`src/rtl/ram_arb_pkg.sv`:
```
// ram_arb_pkg: shared definitions for the two-port RAM arbiter.
//   state_t     - controller state encoding (2'd3 is unused and recovers to IDLE)
//   PORT0/PORT1 - requester identifiers used for grant bookkeeping
//   other_port  - returns the opposite requester id
package ram_arb_pkg;

  typedef enum logic [1:0] {
    IDLE    = 2'd0,
    ISSUE   = 2'd1,
    CAPTURE = 2'd2
  } state_t;

  localparam logic PORT0 = 1'b0;
  localparam logic PORT1 = 1'b1;

  function automatic logic other_port(input logic p);
    return ~p;
  endfunction

endpackage

```
`src/rtl/rr_pick2.sv`:
```
// rr_pick2: combinational two-way round-robin picker.
//   eligible[1:0] - per-port eligibility this cycle
//   last_grant    - port granted most recently
//   valid         - at least one port is eligible
//   pick          - chosen port id (meaningful only when valid)
module rr_pick2
  import ram_arb_pkg::*;
(
  input  logic [1:0] eligible,
  input  logic       last_grant,
  output logic       valid,
  output logic       pick
);

  always_comb begin
    valid = |eligible;
    pick  = PORT0;
    if (&eligible) begin
      // Tie: the port that did not win last time goes next.
      pick = other_port(last_grant);
    end else if (eligible[1]) begin
      pick = PORT1;
    end
  end

endmodule

```
`src/rtl/ram_port_arbiter.sv`:
```
// ram_port_arbiter: serialises two requesters onto one single-port synchronous
// RAM. Grants round-robin, drives registered RAM controls and returns read data
// with a one-cycle ack pulse. One access takes IDLE -> ISSUE -> CAPTURE.
//   clk, reset           - clock, synchronous active-high reset
//   req/we/addr/wdata N  - requester N access (req held until ackN)
//   ackN, rdataN         - one-cycle completion pulse, captured read data (held)
//   mem_enable/we/addr/di- registered RAM controls
//   mem_do               - RAM read data, valid the cycle after the sampling edge
//   busy                 - high whenever the controller is not IDLE
module ram_port_arbiter
  import ram_arb_pkg::*;
#(
  parameter int ADDR_W = 8,
  parameter int DATA_W = 8
) (
  input  logic              clk,
  input  logic              reset,
  input  logic              req0,
  input  logic              we0,
  input  logic [ADDR_W-1:0] addr0,
  input  logic [DATA_W-1:0] wdata0,
  output logic              ack0,
  output logic [DATA_W-1:0] rdata0,
  input  logic              req1,
  input  logic              we1,
  input  logic [ADDR_W-1:0] addr1,
  input  logic [DATA_W-1:0] wdata1,
  output logic              ack1,
  output logic [DATA_W-1:0] rdata1,
  output logic              mem_enable,
  output logic              mem_we,
  output logic [ADDR_W-1:0] mem_addr,
  output logic [DATA_W-1:0] mem_di,
  input  logic [DATA_W-1:0] mem_do,
  output logic              busy
);

  state_t            state, state_nxt;
  logic              grant, grant_nxt;
  logic              last_grant, last_grant_nxt;
  logic              is_write, is_write_nxt;
  logic              enable_nxt, we_nxt;
  logic [ADDR_W-1:0] addr_nxt;
  logic [DATA_W-1:0] di_nxt;
  logic              ack0_nxt, ack1_nxt;
  logic [DATA_W-1:0] rdata0_nxt, rdata1_nxt;
  logic              busy_nxt;

  logic [1:0]        eligible;
  logic              pick_valid;
  logic              pick;

  // A port whose ack is showing this cycle is masked, so a held request is
  // treated as a new one only from the following cycle.
  assign eligible = {req1 & ~ack1, req0 & ~ack0};

  rr_pick2 u_pick (
    .eligible   (eligible),
    .last_grant (last_grant),
    .valid      (pick_valid),
    .pick       (pick)
  );

  always_ff @(posedge clk) begin
    if (reset) begin
      state      <= IDLE;
      grant      <= PORT0;
      last_grant <= PORT1;
      is_write   <= 1'b0;
      mem_enable <= 1'b0;
      mem_we     <= 1'b0;
      mem_addr   <= '0;
      mem_di     <= '0;
      ack0       <= 1'b0;
      ack1       <= 1'b0;
      rdata0     <= '0;
      rdata1     <= '0;
      busy       <= 1'b0;
    end else begin
      state      <= state_nxt;
      grant      <= grant_nxt;
      last_grant <= last_grant_nxt;
      is_write   <= is_write_nxt;
      mem_enable <= enable_nxt;
      mem_we     <= we_nxt;
      mem_addr   <= addr_nxt;
      mem_di     <= di_nxt;
      ack0       <= ack0_nxt;
      ack1       <= ack1_nxt;
      rdata0     <= rdata0_nxt;
      rdata1     <= rdata1_nxt;
      busy       <= busy_nxt;
    end
  end

  always_comb begin
    state_nxt      = state;
    grant_nxt      = grant;
    last_grant_nxt = last_grant;
    is_write_nxt   = is_write;
    enable_nxt     = mem_enable;
    we_nxt         = mem_we;
    addr_nxt       = mem_addr;
    di_nxt         = mem_di;
    ack0_nxt       = 1'b0;
    ack1_nxt       = 1'b0;
    rdata0_nxt     = rdata0;
    rdata1_nxt     = rdata1;

    case (state)
      IDLE: begin
        if (pick_valid) begin
          enable_nxt     = 1'b1;
          we_nxt         = pick ? we1 : we0;
          addr_nxt       = pick ? addr1 : addr0;
          di_nxt         = pick ? wdata1 : wdata0;
          is_write_nxt   = pick ? we1 : we0;
          grant_nxt      = pick;
          last_grant_nxt = pick;
          state_nxt      = ISSUE;
        end else begin
          enable_nxt = 1'b0;
          we_nxt     = 1'b0;
        end
      end
      ISSUE: begin
        enable_nxt = 1'b0;
        we_nxt     = 1'b0;
        state_nxt  = CAPTURE;
      end
      CAPTURE: begin
        if (grant == PORT0) begin
          ack0_nxt = 1'b1;
          if (!is_write) rdata0_nxt = mem_do;
        end else begin
          ack1_nxt = 1'b1;
          if (!is_write) rdata1_nxt = mem_do;
        end
        state_nxt = IDLE;
      end
      default: begin
        enable_nxt = 1'b0;
        we_nxt     = 1'b0;
        state_nxt  = IDLE;
      end
    endcase

    busy_nxt = (state_nxt != IDLE);
  end

endmodule

```
`config.mk`:
```
export PLATFORM = asap7
export DESIGN_NAME = ram_port_arbiter
export DESIGN_NICKNAME = d
export VERILOG_FILES = /design/src/rtl/ram_arb_pkg.sv /design/src/rtl/rr_pick2.sv /design/src/rtl/ram_port_arbiter.sv
export SDC_FILE = /design/constraint.sdc
export NUM_CORES = 1
export LEC_CHECK = 0
export BUFFER_PORTS_ARGS = -buffer_cell BUFx3_ASAP7_75t_R
export CAP_MARGIN = 20
export CORE_MARGIN = 1
export CORE_UTILIZATION = 50
export CORNER = BC
export CTS_CLUSTER_DIAMETER = 30
export DETAILED_ROUTE_END_ITERATION = 8
export HOLD_SLACK_MARGIN = 5.0
export PLACE_DENSITY_LB_ADDON = 0.05
export SKIP_LAST_GASP = 1
export SLEW_MARGIN = 20
export SYNTH_ARGS = -nofsm -noshare
export SYNTH_HDL_FRONTEND = slang
export SYNTH_SLANG_ARGS = --single-unit
```
`constraint.sdc`:
```
# times in ps, capacitances in fF
create_clock -name clk -period 195 [get_ports clk]
set_input_delay 9.75 -clock clk [delete_from_list [all_inputs] [get_ports clk]]
set_output_delay 9.75 -clock clk [all_outputs]
set_load 5 [all_outputs]
```
==> results of run 1 <==
==> critical path, cell delays in order (launching register included) <==
cell,delay (ps)
DFFHQNx1,51
NAND2x1,15
AO21x1,15
BUFx6f,24
AO221x1,24
BUFx2,13
AND3x2,19
==> registers in the layout (all words and copies together), names as in the netlist <==
register    count
mem_addr        8
mem_di          8
rdata0          8
rdata1          8
state           2
ack0            1
ack1            1
busy            1
grant           1
is_write        1
last_grant      1
mem_enable      1
mem_we          1
==> how the worst max path moves through the flow <==
stage,to,slack (ps),cells after the start
floorplan,rdata0[3],36,6
global placement,mem_di[0],34,4
detailed placement,mem_di[0],34,4
CTS,mem_addr[6],22,6
global route,mem_addr[4],14,5
finish,mem_addr[5],16,6
==> layout by cell type (no fill, tap or decap), types with 3 or more instances in the layout <==
master | Yosys | layout
AND3x1 | 27 | 27
AND3x2 | 8 | 8
AO221x1 | 17 | 17
BUFx2 | 7 | 60
BUFx3 | 3 | 85
DFFHQNx1 | 42 | 42
INVx1 | 42 | 42
NAND2x1 | 37 | 37
NOR2x1 | 3 | 3
OA211x2 | 16 | 16
==> power groups by stage <==
stage / clock network [µW] / logic (µW) / registers (µW)
after global placement: 0 / 226 / 392
final: 223 / 261 / 379
after global routing: 233 / 271 / 381
after floorplan: 0 / 168 / 390
after CTS: 225 / 260 / 380
after detailed placement: 0 / 226 / 392
==> logic make-up after synthesis <==
| kind of cell | share of synthesized area, % |
|---|---|
| buf+inv | 13.1 |
| compound gates | 17.8 |
| simple gates | 26.5 |
| flops | 42.6 |
==> stage by stage <==
step                cells  power [µW]  util [%]  setup WS, ps  instance area, µm²
detailed placement    349         618      66.1          33.8                36.2
CTS                   410         865      74.9          21.9                41.0
finish                411         862      75.1          15.6                41.1
global placement      349         618      66.1          33.8                36.2
global route          411         886      75.1          14.0                41.1
floorplan             225         558         -          36.5                28.8
==> final cells by class <==
class / count / area share, %
Clock buffer: 7 / 2.13
Sequential cell: 42 / 29.8
Tap cell: 54 / 3.83
Multi-Input combinational cell: 123 / 31.0
Clock inverter: 1 / 0.177
Timing Repair Buffer: 141 / 28.4
Inverter: 43 / 4.61
==> layer usage <==
metal | share of wire (%) | wire (µm) | vias up
M7 | 0 | 0 | -
M6 | 0 | 0 | 0
M5 | 7.7 | 47 | 0
M4 | 10 | 61 | 54
M3 | 48 | 292 | 144
M2 | 34 | 207 | 1217
M1 | - | - | 1008
==> repair_timing <==
item	CTS	global route
setup buffers	0	0
hold buffers	53	1
endpoints found under the hold margin	41	1
==> flow_summary.json, run 1 <==
{
  "outcome": "finished, final reports clean",
  "reg2reg_slack_ps": 16,
  "wl_per_cell_um": 1.48,
  "grt_use_m2_pct": 16.3,
  "power_frac_seq_pct": 44.0,
  "synth_area_leader_cell": "DFFHQNx1",
  "combPwrFrac_pct": 30.2,
  "min_period_over_period_pct": 92.0,
  "ys_seq_area_share_pct": 42.6,
  "clock-root-buffer": "BUFx2",
  "overflow": 0,
  "ioPinCount": 83,
  "required_ps": 227,
  "drive_gt1_share_pct": 50.7,
  "syn_avg_cell_area_um2": 0.128,
  "worstHoldStart": "we0",
  "grt_pass1_vias": 2392,
  "cts_made_buffers": 5,
  "synth_flop_cell": "DFFHQNx1",
  "ctsResizeCount": 0,
  "syn-cell-area_um2": 28.8,
  "start_kind": "flip-flop",
  "postRouteAntennaNets": 0,
  "cts.clk_slew.worst_paths_ps": 29,
  "die_h_um": 9.59,
  "cts_tree": "built",
  "p_clk_share_pct": 25.8,
  "grtUsagem3_pct": 17.1,
  "grt_pass1_wl_um": 986,
  "max-slew-margin-rel_pct": 73.3,
  "h-tree-depth": 2,
  "clk_latency_ps": 40,
  "drc_errors": 0,
  "hold_end": "mem_we",
  "fillerInstances": 307,
  "dpl.hpwl_um": 416,
  "cts.sinks": 42,
  "rows": 27,
  "diodes": 0,
  "power.leakage_uw": 0.0263,
  "fmax_mhz": 5570,
  "grt.total_usage_pct": 8.40,
  "p_per_area_nw_per_um2": 21000,
  "routed_wl_um": 609,
  "drtIter0Drc": 42,
  "areaGrowthSynthToFinish_pct": 42.8,
  "p_switching_uw": 253,
  "regArea_um2": 12.2,
  "ys_warn_count": 1,
  "end_kind": "flip-flop",
  "core_um2": 54.7,
  "grt_max_degree": 39,
  "synth_top_area_share_pct": 42.6,
  "async_reset_ff_share_pct": 0,
  "tns_ps": 0,
  "ys_types": 25,
  "initial_utilization_pct": 52.6,
  "reg2reg_from": "state[1]",
  "critPathLaunch": "state[1]",
  "hold_class": "in -> reg",
  "critPathArrivalTime_ps": 211,
  "peakVddDrop_mv": 5.80,
  "busiest_layer": "M3",
  "clockBufferDepth": 2,
  "die-area_um2": 91.9,
  "die_x_um": 9.59,
  "path_class": "reg -> reg",
  "tightest_slew_ps": 85.6,
  "r2r-end": "mem_addr[5]",
  "holdPathStages": 4,
  "gp_congestion": 0.520,
  "cp_max_fo": 38,
  "vias_per_cell": 5.90,
  "io_buffers": 82,
  "finClkSkew_ps": 3.56,
  "nNetsFinal": 402,
  "synth-seq-cells": 42,
  "m4_usage_pct": 3.88,
  "final_hold_viol_count": 0,
  "fin_hold_ws_ps": 7.91,
  "intPower_uw": 610,
  "syn_inst": 225,
  "setup_viol": 0,
  "synth_fp_nets": 271,
  "period_minus_slack_ps": 179,
  "sw_frac_of_total_pct": 29.3,
  "ys_top_cells_by_area": "DFFHQNx1, NAND2x1, AO221x1",
  "first_pass_iters": 4,
  "dr_total_vias": 2423,
  "ys_top_cells_by_count": "DFFHQNx1, INVx1, NAND2x1, AND3x1, AO221x1",
  "rsz0062_at_grt": "false",
  "slew_violations": 0,
  "reg2reg_depth": 6,
  "drv_cap": 0,
  "multi_input_area_um2": 12.7
}
(Power assumes the default switching activity.)
==> inputs of run 2 (changes only) <==
--- a/config.mk
+++ b/config.mk
@@ -8,7 +8,7 @@
 export BUFFER_PORTS_ARGS = -buffer_cell BUFx3_ASAP7_75t_R
 export CAP_MARGIN = 20
 export CORE_MARGIN = 1
-export CORE_UTILIZATION = 50
+export CORE_UTILIZATION = 51
 export CORNER = BC
 export CTS_CLUSTER_DIAMETER = 30
 export DETAILED_ROUTE_END_ITERATION = 8
@@ -18,4 +18,6 @@
 export SLEW_MARGIN = 20
 export SYNTH_ARGS = -nofsm -noshare
 export SYNTH_HDL_FRONTEND = slang
+export SYNTH_HIERARCHICAL = 1
+export SYNTH_MINIMUM_KEEP_SIZE = 0
 export SYNTH_SLANG_ARGS = --single-unit
==> run 2 against run 1 <==
Effect of this change: synthesized cell count grew 3.1%; count of clock-buffer cells in the layout is the same; wire length shrank 4.6%; sequential power grew 1%; setup slack gained 1.6 ps; hold slack lost 2.0 ps; critical path depth grew 3; critical endpoint is now mem_we; largest power group unchanged.
==> flow_summary.json, run 2 <==
{
  "cts_made_buffers": 5,
  "power.leakage_uw": 0.0244,
  "synth-seq-cells": 42,
  "post_dp_cell_area_um2": 37.1,
  "dr_total_vias": 2318,
  "synth_top_area_share_pct": 41.9,
  "final_common_cell": "BUFx3",
  "outcome": "finished, final reports clean",
  "cts_tree": "built",
  "synth_area_leader_cell": "DFFHQNx1",
  "crit_family": "buffers and inverters",
  "period_minus_slack_ps": 178,
  "end_kind": "flip-flop",
  "drtIter0Drc": 41,
  "die_x_um": 9.57,
  "io_buffers": 82,
  "hold_class": "in -> reg",
  "areaGrowthSynthToFinish_pct": 34.8,
  "ys_seq_area_share_pct": 41.9,
  "drc_errors": 0,
  "wl_per_cell_um": 1.49,
  "vias_per_cell": 5.93,
  "diodes": 0,
  "grt_pass1_vias": 2250,
  "dpl.hpwl_um": 442,
  "critical_path.slowest_cell": "DFFHQNx1",
  "rsz0062_at_grt": "false",
  "die_h_um": 9.57,
  "grt_max_degree": 27,
  "sw_frac_of_total_pct": 31.6,
  "cts.sinks": 42,
  "max-slew-margin-rel_pct": 67.3,
  "path_cells": "AND2x2 > INVx2 > AOI21x1 > BUFx3 > AND2x2 > AOI21x1 > BUFx2 > OAI22x1 > BUFx2",
  "clk_latency_ps": 39,
  "postRouteAntennaNets": 0,
  "fillerInstances": 305,
  "slew_violations": 0,
  "min_period_over_period_pct": 91.2,
  "p_clk_share_pct": 18.8,
  "cp_max_fo": 17,
  "syn_inst": 232,
  "die-area_um2": 91.6,
  "drv_cap": 0,
  "drive_gt1_share_pct": 52.8,
  "yosysMostFrequentCell": "INVx1",
  "final_core_util_pct": 72.0,
  "combPwrFrac_pct": 32.4,
  "wl_m3_um": 250,
  "setup_viol": 0,
  "ys_top_cells_by_count": "INVx1, DFFHQNx1, OA211x2, AND2x2, NAND2x1",
  "gp_congestion": 0.532,
  "regArea_um2": 12.2,
  "rows": 27,
  "h-tree-depth": 2,
  "critPathArrivalTime_ps": 212,
  "ys_warn_count": 33,
  "multi_input_area_um2": 12.9,
  "overflow": 0,
  "synth_fp_nets": 278,
  "syn_avg_cell_area_um2": 0.126,
  "ys_top_cells_by_area": "DFFHQNx1, OA211x2, INVx1",
  "p_per_area_nw_per_um2": 19900,
  "initial_utilization_pct": 53.4,
  "path_class": "reg -> reg",
  "synth_flop_cell": "DFFHQNx1",
  "fmax_mhz": 5630,
  "tns_ps": 0,
  "clockBufferDepth": 2,
  "routed_wl_um": 581,
  "syn-cell-area_um2": 29.2,
  "first_pass_iters": 3,
  "intPower_uw": 535,
  "tightest_slew_ps": 105,
  "nNetsFinal": 383,
  "required_ps": 229,
  "cts.clk_slew.worst_paths_ps": 26,
  "cpPeakStageDelay_ps": 43,
  "path_buf_inv": 4,
  "grt_pass1_wl_um": 965,
  "drt-m2-wl_um": 229,
  "final_hold_viol_count": 0,
  "async_reset_ff_share_pct": 0,
  "ys_types": 26,
  "power_frac_seq_pct": 48.9,
  "finClkSkew_ps": 3.18,
  "clock-root-buffer": "BUFx2",
  "ioPinCount": 83,
  "start_kind": "flip-flop",
  "peakVddDrop_mv": 4.84,
  "layout_common_cells": "BUFx3, INVx1, DFFHQNx1",
  "grt.total_usage_pct": 8.20,
  "final_area_um2": 39.4,
  "p_switching_uw": 247,
  "core_um2": 54.7,
  "wl_m4_um": 63,
  "postCtsSetupRepairBufs": 0
}
-- run 2: changes by cell type after synthesis, moves of 15 or more --
cell | before | now
NAND2x1 | 37 | 18
AO221x1 | 17 | 0
AND3x1 | 27 | 1
AND2x2 | 1 | 20
AO21x1 | 2 | 17
-- run 2: area by class of cell --
cell class | instances | area share, %
multi-input cells | 120 | 32.8
flip-flops and latches | 42 | 31.1
repair buffers | 113 | 24.4
inverters | 55 | 6.44
well taps | 54 | 4.00
clock buffers | 7 | 1.30
-- run 2: logic make-up (layout without fill, tap and decap cells) --
family | Yosys count | after routing | share of synthesized area, %
compound gates | 55 | 55 | 22.1
flops | 42 | 42 | 41.9
buf+inv | 70 | 175 | 13.9
simple gates | 65 | 65 | 22.1
-- run 2: worst paths after layout --
path	from	end	slack, ps	depth (start not counted)
worst min-delay path	mem_do[2]	rdata0[2]	6	4
worst max-delay path	ack1	mem_we	17	9
worst min register to register	mem_enable	mem_enable	36	1
worst max register to register	ack1	mem_we	17	9
-- run 2: worst min-delay path, stage by stage --
cell	delay (ps)
BUFx3	10
INVx1	4
AND5x1	25
AOI211x1	8
-- run 2: routing by layer --
metal | GRT usage, % | share of wire, %
M7 | 0 | 0
M6 | 0 | 0
M5 | 3.41 | 6.5
M4 | 4.36 | 11
M3 | 14.8 | 43
M2 | 17.8 | 39
-- run 2: stage by stage --
step                std cells  hold WS (ps)  setup WS [ps]  total power [µW]
floorplan                 232          17.0           34.4               568
global placement          360          28.5           32.5               635
detailed placement        360          28.5           28.8               637
CTS                       391          5.44           16.5               785
global route              391          5.15           11.7               807
finish                    391          5.94           17.2               783
-- run 2: power by group through the flow --
stage	logic [µW]	registers (µW)	clock network, µW
after floorplan	173	395	0
after global placement	240	395	0
after detailed placement	242	395	0
after CTS	254	383	149
after global routing	264	384	158
final	253	383	147
-- run 2: repair_timing --
action,in CTS,in global routing
endpoints found under the hold margin,29,0
resized for setup,0,0
hold buffers,24,0
